==> src/rtl/multicycle_ctrl_pkg.sv <==
// Shared definitions for the multicycle RV32I control path: instruction layout,
// opcode/funct3 constants and the controller's state and mux-select encodings.
package multicycle_ctrl_pkg;

  typedef struct packed {
    logic [6:0] funct7;
    logic [4:0] rs2;
    logic [4:0] rs1;
    logic [2:0] funct3;
    logic [4:0] rd;
    logic [6:0] opcode;
  } instruction_t;

  localparam logic [6:0] OPC_LUI      = 7'b0110111;
  localparam logic [6:0] OPC_AUIPC    = 7'b0010111;
  localparam logic [6:0] OPC_JAL      = 7'b1101111;
  localparam logic [6:0] OPC_JALR     = 7'b1100111;
  localparam logic [6:0] OPC_BRANCH   = 7'b1100011;
  localparam logic [6:0] OPC_LOAD     = 7'b0000011;
  localparam logic [6:0] OPC_STORE    = 7'b0100011;
  localparam logic [6:0] OPC_OP_IMM   = 7'b0010011;
  localparam logic [6:0] OPC_OP       = 7'b0110011;
  localparam logic [6:0] OPC_MISC_MEM = 7'b0001111;
  localparam logic [6:0] OPC_SYSTEM   = 7'b1110011;

  localparam logic [2:0] F3_PRIV   = 3'b000;
  localparam logic [2:0] F3_CSRRS  = 3'b010;
  localparam logic [2:0] F3_CSRRC  = 3'b011;
  localparam logic [2:0] F3_CSRRSI = 3'b110;
  localparam logic [2:0] F3_CSRRCI = 3'b111;

  typedef enum logic [2:0] {
    ST_FETCH   = 3'd0,
    ST_DECODE  = 3'd1,
    ST_EXECUTE = 3'd2,
    ST_MEM     = 3'd3,
    ST_WB      = 3'd4,
`ifdef TINY5_CSR_EN
    ST_TRAP    = 3'd5,
    ST_CSR     = 3'd6
`else
    ST_TRAP    = 3'd5
`endif
  } ctrl_state_t;

  typedef enum logic [1:0] {
    PC_PLUS4 = 2'd0,
    PC_IMM   = 2'd1,
    PC_JALR  = 2'd2
  } pc_sel_t;

  typedef enum logic [1:0] {
    WB_ALU  = 2'd0,
    WB_LOAD = 2'd1,
    WB_PC4  = 2'd2,
    WB_CSR  = 2'd3
  } wb_sel_t;

  // Opcodes that take the ordinary EXECUTE path; SYSTEM is handled separately.
  function automatic logic is_exec_opcode(input logic [6:0] opc);
    case (opc)
      OPC_LUI, OPC_AUIPC, OPC_JAL, OPC_JALR, OPC_BRANCH, OPC_LOAD,
      OPC_STORE, OPC_OP_IMM, OPC_OP, OPC_MISC_MEM: is_exec_opcode = 1'b1;
      default:                                     is_exec_opcode = 1'b0;
    endcase
  endfunction

endpackage

==> src/rtl/multicycle_ctrl_instret_counter.sv <==
// Retired-instruction counter: wraps modulo 2^WIDTH, asynchronous active-low reset.
module instret_counter #(
  parameter int unsigned WIDTH = 64
) (
  input  logic             clk_i,
  input  logic             reset_ni,
  input  logic             en_i,
  output logic [WIDTH-1:0] count_o
);

  logic [WIDTH-1:0] count_q, count_d;

  always_comb begin
    count_d = count_q;
    if (en_i) count_d = count_q + WIDTH'(1);
  end

  always_ff @(posedge clk_i or negedge reset_ni) begin
    if (!reset_ni) count_q <= '0;
    else           count_q <= count_d;
  end

  assign count_o = count_q;

endmodule

==> src/rtl/multicycle_ctrl.sv <==
// Control FSM for the multicycle RV32I core (fetch/decode/execute/mem/writeback).
// Optional CSR support is enabled by defining TINY5_CSR_EN.
module multicycle_ctrl
  import multicycle_ctrl_pkg::*;
#(
  parameter int unsigned INSTRET_W = 64
) (
  input  logic                 clk_i,
  input  logic                 reset_ni,
  input  logic [31:0]          ir_i,
  input  logic                 mem_ack_i,
  input  logic                 branch_taken_i,
  output logic                 mem_req_o,
  output logic                 mem_we_o,
  output logic                 mem_addr_sel_o,
  output logic                 ir_we_o,
  output logic                 pc_we_o,
  output logic [1:0]           pc_sel_o,
  output logic                 alu_a_sel_o,
  output logic                 alu_b_sel_o,
  output logic                 rf_we_o,
  output logic [1:0]           wb_sel_o,
  output logic                 csr_we_o,
  output logic                 trap_o,
  output logic [2:0]           state_o,
  output logic [INSTRET_W-1:0] instret_o
);

  instruction_t ir;
  ctrl_state_t  state_q;
  logic         isLoad, isStore, isBranch, isFence, isJal, isJalr, isAuipc, isOp;
  logic         unused_ir_bits;

  assign ir       = instruction_t'(ir_i);
  assign isLoad   = (ir.opcode == OPC_LOAD);
  assign isStore  = (ir.opcode == OPC_STORE);
  assign isBranch = (ir.opcode == OPC_BRANCH);
  assign isFence  = (ir.opcode == OPC_MISC_MEM);
  assign isJal    = (ir.opcode == OPC_JAL);
  assign isJalr   = (ir.opcode == OPC_JALR);
  assign isAuipc  = (ir.opcode == OPC_AUIPC);
  assign isOp     = (ir.opcode == OPC_OP);
  assign unused_ir_bits = ^ir_i;

  always_ff @(posedge clk_i or negedge reset_ni) begin
    if (!reset_ni) begin
      state_q <= ST_FETCH;
    end else begin
      case (state_q)
        ST_FETCH: if (mem_ack_i) state_q <= ST_DECODE;
        ST_DECODE: begin
          if (ir.opcode == OPC_SYSTEM) begin
`ifdef TINY5_CSR_EN
            state_q <= (ir.funct3 == F3_PRIV) ? ST_TRAP : ST_CSR;
`else
            state_q <= ST_TRAP;
`endif
          end else if (is_exec_opcode(ir.opcode)) begin
            state_q <= ST_EXECUTE;
          end else begin
            state_q <= ST_TRAP;
          end
        end
        ST_EXECUTE: begin
          if (isBranch || isFence)    state_q <= ST_FETCH;
          else if (isLoad || isStore) state_q <= ST_MEM;
          else                        state_q <= ST_WB;
        end
        ST_MEM: if (mem_ack_i) state_q <= isStore ? ST_FETCH : ST_WB;
        ST_WB:   state_q <= ST_FETCH;
`ifdef TINY5_CSR_EN
        ST_CSR:  state_q <= ST_FETCH;
`endif
        ST_TRAP: state_q <= ST_TRAP;
        default: state_q <= ST_TRAP;
      endcase
    end
  end

  // Gating on reset_ni makes the memory request drop the moment reset asserts.
  always_comb begin
    mem_req_o      = 1'b0;
    mem_we_o       = 1'b0;
    mem_addr_sel_o = 1'b0;
    ir_we_o        = 1'b0;
    pc_we_o        = 1'b0;
    pc_sel_o       = PC_PLUS4;
    alu_a_sel_o    = 1'b0;
    alu_b_sel_o    = 1'b0;
    rf_we_o        = 1'b0;
    wb_sel_o       = WB_ALU;
    csr_we_o       = 1'b0;
    trap_o         = 1'b0;
    if (reset_ni) begin
      case (state_q)
        ST_FETCH: begin
          mem_req_o = 1'b1;
          ir_we_o   = mem_ack_i;
        end
        ST_EXECUTE: begin
          alu_a_sel_o = isAuipc | isJal;
          alu_b_sel_o = !(isOp | isBranch);
          if (isBranch) begin
            pc_we_o  = 1'b1;
            pc_sel_o = branch_taken_i ? PC_IMM : PC_PLUS4;
          end else if (isFence) begin
            pc_we_o  = 1'b1;
          end
        end
        ST_MEM: begin
          mem_req_o      = 1'b1;
          mem_addr_sel_o = 1'b1;
          mem_we_o       = isStore;
          pc_we_o        = isStore & mem_ack_i;
        end
        ST_WB: begin
          rf_we_o  = 1'b1;
          pc_we_o  = 1'b1;
          wb_sel_o = isLoad ? WB_LOAD : ((isJal | isJalr) ? WB_PC4 : WB_ALU);
          pc_sel_o = isJal ? PC_IMM : (isJalr ? PC_JALR : PC_PLUS4);
        end
`ifdef TINY5_CSR_EN
        ST_CSR: begin
          // Set/clear forms with a zero source must not write the CSR.
          csr_we_o = !(((ir.funct3 == F3_CSRRS) || (ir.funct3 == F3_CSRRC) ||
                        (ir.funct3 == F3_CSRRSI) || (ir.funct3 == F3_CSRRCI)) &&
                       (ir.rs1 == 5'd0));
          rf_we_o  = 1'b1;
          wb_sel_o = WB_CSR;
          pc_we_o  = 1'b1;
        end
`endif
        ST_TRAP: trap_o = 1'b1;
        default: ;
      endcase
    end
  end

  assign state_o = state_q;

  instret_counter #(.WIDTH(INSTRET_W)) u_instret (
    .clk_i    (clk_i),
    .reset_ni (reset_ni),
    .en_i     (pc_we_o),
    .count_o  (instret_o)
  );

endmodule
==> config.mk <==
export PLATFORM = asap7
export DESIGN_NAME = multicycle_ctrl
export DESIGN_NICKNAME = d
export VERILOG_FILES = /design/src/rtl/multicycle_ctrl_pkg.sv /design/src/rtl/multicycle_ctrl_instret_counter.sv /design/src/rtl/multicycle_ctrl.sv
export SDC_FILE = /design/constraint.sdc
export NUM_CORES = 1
export LEC_CHECK = 0
export BUFFER_PORTS_ARGS = -buffer_cell BUFx3_ASAP7_75t_R
export CAP_MARGIN = 20
export CORE_ASPECT_RATIO = 0.6
export CORE_MARGIN = 1
export CORE_UTILIZATION = 40
export CORNER = WC
export CTS_CLUSTER_DIAMETER = 30
export DETAILED_ROUTE_END_ITERATION = 8
export HOLD_SLACK_MARGIN = 6.0
export MAX_ROUTING_LAYER = M5
export PLACE_DENSITY = 0.69
export SLEW_MARGIN = 5
export SYNTH_ARGS = -nofsm -noshare
export SYNTH_HDL_FRONTEND = slang
export SYNTH_SLANG_ARGS = --single-unit
==> constraint.sdc <==
# times in ps, capacitances in fF
create_clock -name clk_i -period 580 [get_ports clk_i]
set_input_delay 116 -clock clk_i [delete_from_list [all_inputs] [get_ports clk_i]]
set_output_delay 116 -clock clk_i [all_outputs]
set_load 1 [all_outputs]
==> results.md, run 1 <==
* Area Growth Syn to Fin at 27.2%
* Rows at 35
* ANT cells at 0
* Simple-gate share of the synthesized area at 0.294
* Final Setup Violations at 0
* M3 Wirelength at 582 µm
* Syn Std Cell Area at 60.7 µm²
* Nets at between 600 and 700
* Worst EP required at between 400 and 500 ps
* Pwr Total at around 0.00019 W
* Hold Fails Final Rpt at 0
* TritonCTS Buffers at 9
* Static leakage at 993 nW
* Top Layer Used: M5
* Fin. max-slew vios at 0
* Die Span Y at between 10 and 15 µm
* Clock Latency Late Sink at 93 ps
* R2r endpoint: u_instret.count_o[57]$_DFFE_PN0P_
* Max VDD drop at 1.13 mV
* Clock buffer depth at 2
* Worst-path fanout max at 13
* RSZ-0062 raised after global routing: no
* Die width at roughly 18 µm
* Starting Density at 0.405
* Total wire length at around 1500 µm
* Hold/Removal Path Class: in2async
* HPWL Detailed at 1170 µm
* FF+latch count, synth at 67
* M4 WL at about 190 µm
* Wire length on M2 at ~660 µm
* Crit start category: register
* Reg clk slew, reported paths at ~33 ps
* FF-to-FF setup slack at ~25 ps
* Measured slew at the worst slew-check pin at 212 ps
* Number of remaining DRC errors at 0
* H-tree levels at 3
* Yosys warning total at 1
* R2R depth at 6
* Mapped Avg Cell Area at ~0.14 µm²
* FF/Latch Area at between 20 and 30 µm²
* Max_cap viols at 0
* Count of cell types in the netlist at 34
* Share of layout cells above drive strength 1 at 0.386
* Cell Pwr Density at roughly 2500 nW/µm²
* Post-synthesis compound-gate area fraction at 0.0435
* Sequential fraction of the synthesis area at 0.418
* Via count at between 4k and 5k
* Root buf cell: BUFx4
* Main combinational cell family by area after synthesis: simple AND/OR/NAND/NOR gates
* Worst Path Arrival at between 400 and 500 ps
* Synthesized instance count at approximately 430
* Period utilization at 0.963
* F_max at roughly 1800 MHz
* RR Startpoint: u_instret.count_o[10]$_DFFE_PN0P_
* Multi-input logic area at roughly 31 µm²
* Xor/xnor share of the synthesized area at 0.165
* Die area at 207 µm²
* Commonest cells after routing, fill and taps aside: BUFx3, INVx1, DFFASRHQNx1, TIEHIx1, XNOR2x2
* Post-DR wirelength/cell at around 2.1 µm
* Vias/cell at 6.92
* Crit path capture type: primary output
* GRT Overall Usage at 0.113
* Initial drt markers at 116
* # clock sinks at 67
* Total grt overflow at 0
* Most common cell after layout, fill and taps aside: BUFx3
* Filler cell count at a little over 800
* Setup TNS at 0 ps
* Worst Clk Skew at between 6 and 7 ps
* Status: finished, final reports clean
* First-pass GRT wire length at ~2300 µm
* Min cycle time layout at approximately 560 ps
* Port bufs at 90
* Slew HR at 0.339
* Synth Flop Type: DFFASRHQNx1
* I/O pins at 117
* Detail Route Antenna Nets at 0
* Drt pass-1 iters at 4
* Vias in the first global route at approximately 4.3k
* Final weighted congestion in routability-driven placement at 0.666
* Core ar. at about 150 µm²
* Post-synthesis adder-cell area fraction at 0
* Asr flop ratio synth at 1.00
* Largest net degree at the start of global routing at 65
* CTS tree: built
* Setup CP Type: reg2out
[stage by stage]
stage | worst slack (ps) | cells | hold WS, ps | utilization | area, µm²
2_1_floorplan | 47.7 | 498 | 87.8 | - | 63.6
3_3_place_gp | 28.2 | 684 | 110 | 0.502 | 75.3
3_5_place_dp | 20.9 | 684 | 110 | 0.502 | 75.3
4_1_cts | 3.15 | 702 | 12.3 | 0.514 | 77.2
5_1_grt | 3.81 | 702 | 9.77 | 0.514 | 77.2
6_report | 21.2 | 702 | 14.8 | 0.514 | 77.2
[cells by family (layout without fill, tap and decap cells)]
family | count (synthesis) | after routing
other | 2 | 68
AND/OR/NAND/NOR | 182 | 182
flip-flops | 67 | 67
XOR/XNOR | 62 | 62
buffers and inverters | 94 | 228
AO/OA/AOI/OAI | 25 | 25
[cell usage after synthesis, drive strengths merged (2+ instances only)]
master | instances | area [µm²]
OR3 | 40 | 3.51
OR5 | 17 | 2.01
NOR3 | 2 | 0.321
AO21 | 10 | 0.875
OAI21 | 4 | 0.467
DFFASRHQN | 67 | 25.4
BUF | 13 | 1.11
OR2 | 11 | 1.11
XNOR2 | 61 | 9.87
INV | 81 | 3.56
AOI21 | 2 | 0.233
AO32 | 3 | 0.350
AND5 | 5 | 0.583
AND4 | 13 | 1.36
NOR2 | 21 | 1.84
OA211 | 4 | 0.467
AND3 | 7 | 0.612
OR4 | 47 | 4.87
NAND2 | 6 | 0.525
AND2 | 13 | 1.14
[routing by layer]
| metal | global-route usage | up-vias |
|---|---|---|
| M7 | - | - |
| M1 | - | 1787 |
| M6 | - | 0 |
| M5 | 0.0234 | 0 |
| M4 | 0.0276 | 65 |
| M3 | 0.134 | 391 |
| M2 | 0.248 | 2612 |
[registers in the layout, summed over array words and instances (netlist names)]
name and count:
u_instret.count_o 64, state_o 3
[how the worst max path moves through the flow]
stage                                            startpoint                                end  slack (ps)  depth (start not counted)
after floorplan           u_instret.count_o[23]$_DFFE_PN0P_  u_instret.count_o[33]$_DFFE_PN0P_          48                          7
after global placement                              ir_i[3]                            pc_we_o          28                          7
after detailed placement                            ir_i[3]  u_instret.count_o[15]$_DFFE_PN0P_          21                          8
after CTS                            state_o[1]$_DFFE_PN0P_                            pc_we_o           3                          6
after global routing                 state_o[1]$_DFFE_PN0P_                            pc_we_o           4                          6
final                                state_o[1]$_DFFE_PN0P_                            pc_we_o          21                          6
[cell type report]
class	instances	area share
multi-input combinational	269	0.396
sequential	67	0.329
timing repair buffer	131	0.141
inverter	81	0.0467
tie	68	0.0385
tap	70	0.0264
clock buffer	11	0.0168
clock inverter	5	0.00548
[power breakdown]
group	switching, W	total, W	internal (W)
Clock	0.0000408	0.0000762	0.0000353
Combinational	0.0000188	0.0000347	0.0000151
Sequential	0.00000301	0.0000801	0.0000770
[worst max-delay path, cell delays in order, from the launching register on]
cell,delay [ps]
DFFASRHQNx1,122
NOR2x1,30
AND5x1,68
AOI21x1,23
AND2x2,45
INVx4,27
BUFx3,34
[repair_timing]
| item | 4_1_cts | 5_1_grt |
|---|---|---|
| gates cloned | 0 | 0 |
| setup buffers | 2 | 0 |
| setup endpoints to repair | 1 | 1 |
| resized for setup | 1 | 2 |
| hold buffers | 0 | 0 |
Power figures use the tool's default switching activity.
==> run 2, diff against run 1 <==
Settings changed: CORE_ASPECT_RATIO 0.6 to 0.8, CORE_UTILIZATION 40 to 45, PLACE_DENSITY 0.69 to 0.75.
==> run 2 against run 1 <==
  * Worst hold slack improved by 0.67 ps
  * First-iteration DRC count rose by 34%
  * Power rose by 4.3%
  * Sequential power barely moved
  * Non-clock buffer count fell by 2
  * Maximum frequency fell by 0.17%
  * Sequential share of layout area fell by 0.11 points
  * Global-route usage rose by 0.93 points
  * Setup slack got worse by 0.97 ps
  * Critical endpoint unchanged
  * Largest power group is now clock
  * Cell count rose by 0.57%
  * Flip-flop and latch count did not move
==> results.md, run 2 (same netlist as run 1, synthesis figures left out) <==
* Status: finished, final reports clean (unchanged)
* Die width at 15.0 µm (was 17.9 µm)
* Number of remaining DRC errors at 0 (unchanged)
* Starting Density at 0.458 (was 0.405)
* Max VDD drop at 1.36 mV (was 1.13 mV)
* Worst Clk Skew at 7.35 ps (was 6.66 ps)
* Final weighted congestion in routability-driven placement at 0.653 (was 0.666)
* Cell Pwr Density at 2570 nW/µm² (was 2470 nW/µm²)
* Placed insts at 685 (was 684)
* Die area at 186 µm² (was 207 µm²)
* Share of layout cells above drive strength 1 at 0.386 (about the same)
* Vias/cell at 6.92 (about the same)
* Detail Route Antenna Nets at 0 (unchanged)
* Slew HR at 0.454 (was 0.339)
* Hold Fails Final Rpt at 0 (unchanged)
* HPWL Detailed at 1090 µm (was 1170 µm)
* Placed instance area at 75.1 µm² (was 75.3 µm²)
* Max_cap viols at 0 (unchanged)
* Clock buffer depth at 2 (unchanged)
* Max reg flops at 64 (unchanged)
* Min cycle time layout at 560 ps (was 559 ps)
* Placement Setup Slack at 8.45 ps (was 20.9 ps)
* Die Span Y at 12.4 µm (was 11.5 µm)
* Drt pass-1 iters at 4 (unchanged)
* Nets at 661 (was 663)
* Measured slew at the worst slew-check pin at 175 ps (was 212 ps)
* CP peak stage delay at 114 ps (was 122 ps)
* First-pass GRT wire length at 2220 µm (was 2300 µm)
* Total wire length at 1410 µm (was 1490 µm)
* Post-route cell area at 77.4 µm² (was 77.2 µm²)
* Fin. max-slew vios at 0 (unchanged)
* Crit start category: register (unchanged)
* Post-DR wirelength/cell at 2.00 µm (was 2.12 µm)
* Setup TNS at 0 ps (unchanged)
* Core ar. at 132 µm² (was 150 µm²)
* TritonCTS Buffers at 9 (unchanged)
* Setup CP Type: reg2out (unchanged)
* Hold WS at 15.5 ps (was 14.8 ps)
* Crit-path cells: BUFx2 > AND4x2 > AOI21x1 > AND2x2 > INVx2 > BUFx3 (was NOR2x1 > AND5x1 > AOI21x1 > AND2x2 > INVx4 > BUFx3)
* I/O pins at 117 (unchanged)
* Hold/Removal Path Class: in2async (unchanged)
* Period utilization at 0.965 (was 0.963)
* Rows at 38 (was 35)
* Largest net degree at the start of global routing at 66 (was 65)
* GRT Overall Usage at 0.123 (was 0.113)
* Max stage delay cell, worst path: DFFASRHQNx1 (unchanged)
* Root buf cell: BUFx4 (unchanged)
* Worst EP required at 464 ps (about the same)
* Most common cell after layout, fill and taps aside: BUFx3 (unchanged)
* Worst Path Arrival at 444 ps (was 443 ps)
* Via count at 4885 (was 4855)
* Static leakage at 992 nW (was 993 nW)
* Vias in the first global route at 4472 (was 4345)
* Cell Count, Final, Fillers Out at 706 (was 702)
* ANT cells at 0 (unchanged)
* F_max at 1790 MHz (about the same)
* Port bufs at 90 (unchanged)
* Final setup margin at 20.2 ps (was 21.2 ps)
* Crit path capture type: primary output (unchanged)
* Reg clk slew, reported paths at 33 ps (about the same)
* RSZ-0062 raised after global routing: no (unchanged)
* CTS tree: built (unchanged)
* Final Setup Violations at 0 (unchanged)
* # clock sinks at 67 (unchanged)
* Total grt overflow at 0 (unchanged)
* H-tree levels at 3 (unchanged)
* Hold buffer count at cts at 0 (unchanged)
* Initial drt markers at 156 (was 116)
* Commonest cells after routing, fill and taps aside: BUFx3, INVx1, DFFASRHQNx1, TIEHIx1, XNOR2x2 (unchanged)
* Worst-path fanout max at 7 (was 13)
* Clock Latency Late Sink at 94 ps (was 93 ps)
* Area Growth Syn to Fin at 27.6% (was 27.2%)
[run 2: cell type report]
class	count	area, µm²
well taps	76	2.22
repair buffers	129	10.8
fillers	674	55.0
multi-input cells	269	30.6
clock buffers	14	1.78
tie cells	68	2.97
clock inverters	2	0.160
inverters	81	3.57
flip-flops and latches	67	25.4
[run 2: metrics by stage]
step                utilization  total power (W)
global route              0.585         0.000206
floorplan                     -         0.000104
CTS                       0.583         0.000200
global placement          0.567         0.000116
finish                    0.585         0.000199
detailed placement        0.567         0.000117
[run 2: routing by layer]
metal	vias up	share of wire	GRT usage	wire (µm)
M6	0	0	-	0
M7	-	0	-	0
M5	0	0.039	0.0266	55
M1	1784	-	-	-
M4	69	0.11	0.0331	159
M2	2650	0.38	0.222	536
M3	382	0.47	0.180	661
[run 2: worst max-delay path: cells and delay by family (launching register included)]
| family | cells | cell delay (ps) |
|---|---|---|
| AND/OR/NAND/NOR | 2 | 107 |
| AO/OA/AOI/OAI | 1 | 25 |
| buffers and inverters | 3 | 103 |
| flip-flops | 1 | 114 |
[run 2: what timing repair did]
item,4_1_cts,5_1_grt
pin swaps,0,0
setup buffers,2,3
setup endpoints to repair,1,1
resized for setup,1,1
[run 2: power breakdown]
group | switching, W | leakage (nW) | internal [W]
registers | 0.00000302 | 154 | 0.0000770
clock network | 0.0000385 | 34.3 | 0.0000457
logic | 0.0000189 | 804 | 0.0000151
[run 2: path summary, 6_finish.rpt]
path | cells past startpoint | endpoint | slack [ps] | from
worst max-delay path | 6 | pc_we_o | 20 | state_o[1]$_DFFE_PN0P_
worst min-delay path | 1 | state_o[1]$_DFFE_PN0P_ | 16 | reset_ni
worst max register to register | 6 | u_instret.count_o[63]$_DFFE_PN0P_ | 28 | u_instret.count_o[19]$_DFFE_PN0P_
worst min register to register | 2 | u_instret.count_o[62]$_DFFE_PN0P_ | 107 | u_instret.count_o[62]$_DFFE_PN0P_
max in group asynchronous | 2 | u_instret.count_o[0]$_DFFE_PN0P_ | 435 | reset_ni
min in group clk_i | 3 | state_o[0]$_DFFE_PN0P_ | 69 | mem_ack_i
==> run 3, diff against run 2 <==
Settings changed: CORE_UTILIZATION 45 to 44, PLACE_DENSITY 0.75 to 0.74.
==> run 3 against run 2 <==
  * Register-to-register slack better by 3 ps
  * Core utilization decreased by 0.98 points
  * Final area down 0.43%
  * Largest cell class unchanged
  * Worst hold slack better by 53 ps
  * Clock power down 14%
  * Combinational power is essentially flat
  * Sequential share of layout area increased by 0.14 points
  * Largest power group is now registers
==> results.md, run 3 (same netlist as run 1, synthesis figures left out) <==
* Detail Route Antenna Nets at 0 (unchanged)
* First-pass GRT wire length at 2180 µm (was 2220 µm)
* Share of layout cells above drive strength 1 at 0.385 (was 0.386)
* Sw frac at 0.341 (was 0.303)
* Vias/cell at 6.88 (was 6.92)
* Post-DR wirelength/cell at 1.95 µm (was 2.00 µm)
* Sequential share of power at 0.429 (was 0.402)
* H-tree levels at 3 (unchanged)
* Worst Hold Launch: mem_ack_i
* ANT cells at 0 (unchanged)
* Initial drt markers at 74 (was 156)
* Die Span Y at 12.5 µm (was 12.4 µm)
* Slew HR at 0.341 (was 0.454)
* Fin. max-slew vios at 0 (unchanged)
* Clock Latency Late Sink at 93 ps (was 94 ps)
* Worst EP required at 464 ps (about the same)
* Period utilization at 0.967 (was 0.965)
* Core ar. at 134 µm² (was 132 µm²)
* Commonest cells after routing, fill and taps aside: BUFx3, INVx1, DFFASRHQNx1, TIEHIx1, XNOR2x2 (unchanged)
* Rows at 38 (unchanged)
* Final Setup Violations at 0 (unchanged)
* RSZ-0062 raised after global routing: no (unchanged)
* Max_cap viols at 0 (unchanged)
* Setup CP Type: reg2out (unchanged)
* Min cycle time layout at 561 ps (was 560 ps)
* Placement Setup Slack at 16.0 ps (was 8.45 ps)
* Final setup margin at 19.0 ps (was 20.2 ps)
* Drt pass-1 iters at 4 (unchanged)
* Total grt overflow at 0 (unchanged)
* Die width at 15.1 µm (was 15.0 µm)
* GRT Overall Usage at 0.118 (was 0.123)
* Final weighted congestion in routability-driven placement at 0.653 (about the same)
* Hold Fails Final Rpt at 0 (unchanged)
* F_max at 1780 MHz (was 1790 MHz)
* Static leakage at 986 nW (was 992 nW)
* Multi-input logic area at 30.5 µm² (was 30.6 µm²)
* # clock sinks at 67 (unchanged)
* Root buf cell: BUFx4 (unchanged)
* Wire length on M2 at 523 µm (was 536 µm)
* Worst Path Arrival at 445 ps (was 444 ps)
* I/O pins at 117 (unchanged)
* Top Layer Used: M5 (unchanged)
* CTS tree: built (unchanged)
* Worst-path fanout max at 12 (was 7)
* Logic pwr share at 0.186 (was 0.175)
* RR Startpoint: u_instret.count_o[12]$_DFFE_PN0P_ (was u_instret.count_o[19]$_DFFE_PN0P_)
* Crit path capture type: primary output (unchanged)
* NetSw at 0.0000637 W (was 0.0000604 W)
* Crit start category: register (unchanged)
* Number of remaining DRC errors at 0 (unchanged)
* Port bufs at 90 (unchanged)
* Largest net degree at the start of global routing at 45 (was 66)
* Clk pwr share at 0.385 (was 0.423)
* Area Growth Syn to Fin at 27.0% (was 27.6%)
* Filler cell count at 717 (was 674)
* Internal Power at 0.000122 W (was 0.000138 W)
* HPWL Detailed at 1070 µm (was 1090 µm)
* Starting Density at 0.453 (was 0.458)
* Max reg flops at 64 (unchanged)
* Hold WS at 68.8 ps (was 15.5 ps)
* Vias in the first global route at 4468 (was 4472)
* Reg clk slew, reported paths at 34 ps (was 33 ps)
* Status: finished, final reports clean (unchanged)
* Via count at 4865 (was 4885)
* M3 Wirelength at 630 µm (was 661 µm)
* Hold buffer count at cts at 0 (unchanged)
* Total wire length at 1380 µm (was 1410 µm)
* Most common cell after layout, fill and taps aside: BUFx3 (unchanged)
* Clock buffer depth at 2 (unchanged)
* Pwr Total at 0.000187 W (was 0.000199 W)
* Nets at 662 (was 661)
* Worst hold stages at 3
* Measured slew at the worst slew-check pin at 211 ps (was 175 ps)
* Worst Clk Skew at 6.19 ps (was 7.35 ps)
* R2r endpoint: u_instret.count_o[57]$_DFFE_PN0P_ (was u_instret.count_o[63]$_DFFE_PN0P_)
* FF/Latch Area at 25.4 µm² (unchanged)
* R2R depth at 6 (unchanged)
* Max VDD drop at 1.03 mV (was 1.36 mV)
* Cell Pwr Density at 2420 nW/µm² (was 2570 nW/µm²)
* Die area at 189 µm² (was 186 µm²)
* Hold/Removal Path Class: in2reg (was in2async)
* Min-Delay Endpoint: state_o[0]$_DFFE_PN0P_
* M4 WL at 172 µm (was 159 µm)
* TritonCTS Buffers at 9 (unchanged)
* FF-to-FF setup slack at 31 ps (was 28 ps)
* Setup TNS at 0 ps (unchanged)
-- run 3: cell count changes in the layout (fill, tap and decap cells not counted) --
cell | before | now
BUFx2 | 39 | 38
AND4x2 | 3 | 2
INVx2 | 2 | 1
INVx3 | 1 | 4
INVx4 | 1 | 3
AND4x1 | 10 | 11
BUFx10 | 3 | 0
BUFx6f | 1 | 0
BUFx3 | 90 | 92
-- run 3: layout make-up --
| cell class | count | area share |
|---|---|---|
| clock buffers | 10 | 0.0142 |
| clock inverters | 6 | 0.00624 |
| well taps | 76 | 0.0287 |
| tie cells | 68 | 0.0386 |
| repair buffers | 130 | 0.140 |
| multi-input cells | 269 | 0.396 |
| flip-flops and latches | 67 | 0.329 |
| inverters | 81 | 0.0465 |
-- run 3: power by group through the flow --
stage          Clock (W)  Sequential (W)  Combinational (W)
4_1_cts        0.0000729       0.0000801          0.0000345
5_1_grt        0.0000766       0.0000803          0.0000367
3_3_place_gp           0       0.0000823          0.0000340
6_report       0.0000720       0.0000802          0.0000347
3_5_place_dp           0       0.0000823          0.0000342
2_1_floorplan          0       0.0000814          0.0000226
-- run 3: through the flow --
stage / util / area [µm²] / instances
3_3_place_gp: 0.562 / 75.3 / 689
3_5_place_dp: 0.562 / 75.3 / 689
2_1_floorplan: - / 63.6 / 498
4_1_cts: 0.574 / 77.0 / 705
6_report: 0.575 / 77.1 / 707
5_1_grt: 0.575 / 77.1 / 707
-- run 3: repair_timing --
action | in CTS | in global routing
hold endpoints to repair | 0 | 0
setup endpoints to repair | 1 | 1
cloned | 0 | 0
gates resized for setup | 2 | 1
setup buffers | 0 | 2
pin swaps | 0 | 0
-- run 3: per-layer routing --
metal | track usage | up-vias
M7 | - | -
M6 | - | 0
M5 | 0.0255 | 0
M4 | 0.0309 | 65
M3 | 0.171 | 386
M2 | 0.218 | 2630
M1 | - | 1784
-- run 3: worst max-delay path by stage --
stage	from	cells past startpoint	slack (ps)	end
CTS	state_o[1]$_DFFE_PN0P_	6	12	pc_we_o
floorplan	u_instret.count_o[23]$_DFFE_PN0P_	7	48	u_instret.count_o[33]$_DFFE_PN0P_
detailed placement	ir_i[3]	8	16	u_instret.count_o[15]$_DFFE_PN0P_
global placement	ir_i[3]	8	21	u_instret.count_o[15]$_DFFE_PN0P_
global route	state_o[1]$_DFFE_PN0P_	6	4	pc_we_o
finish	state_o[1]$_DFFE_PN0P_	6	19	pc_we_o
-- run 3: critical path, stage by stage (launching register included) --
cell and delay (ps):
DFFASRHQNx1 118, NOR2x1 35, AND5x1 68, AOI21x1 18, AND2x2 40, INVx3 29, BUFx3 37
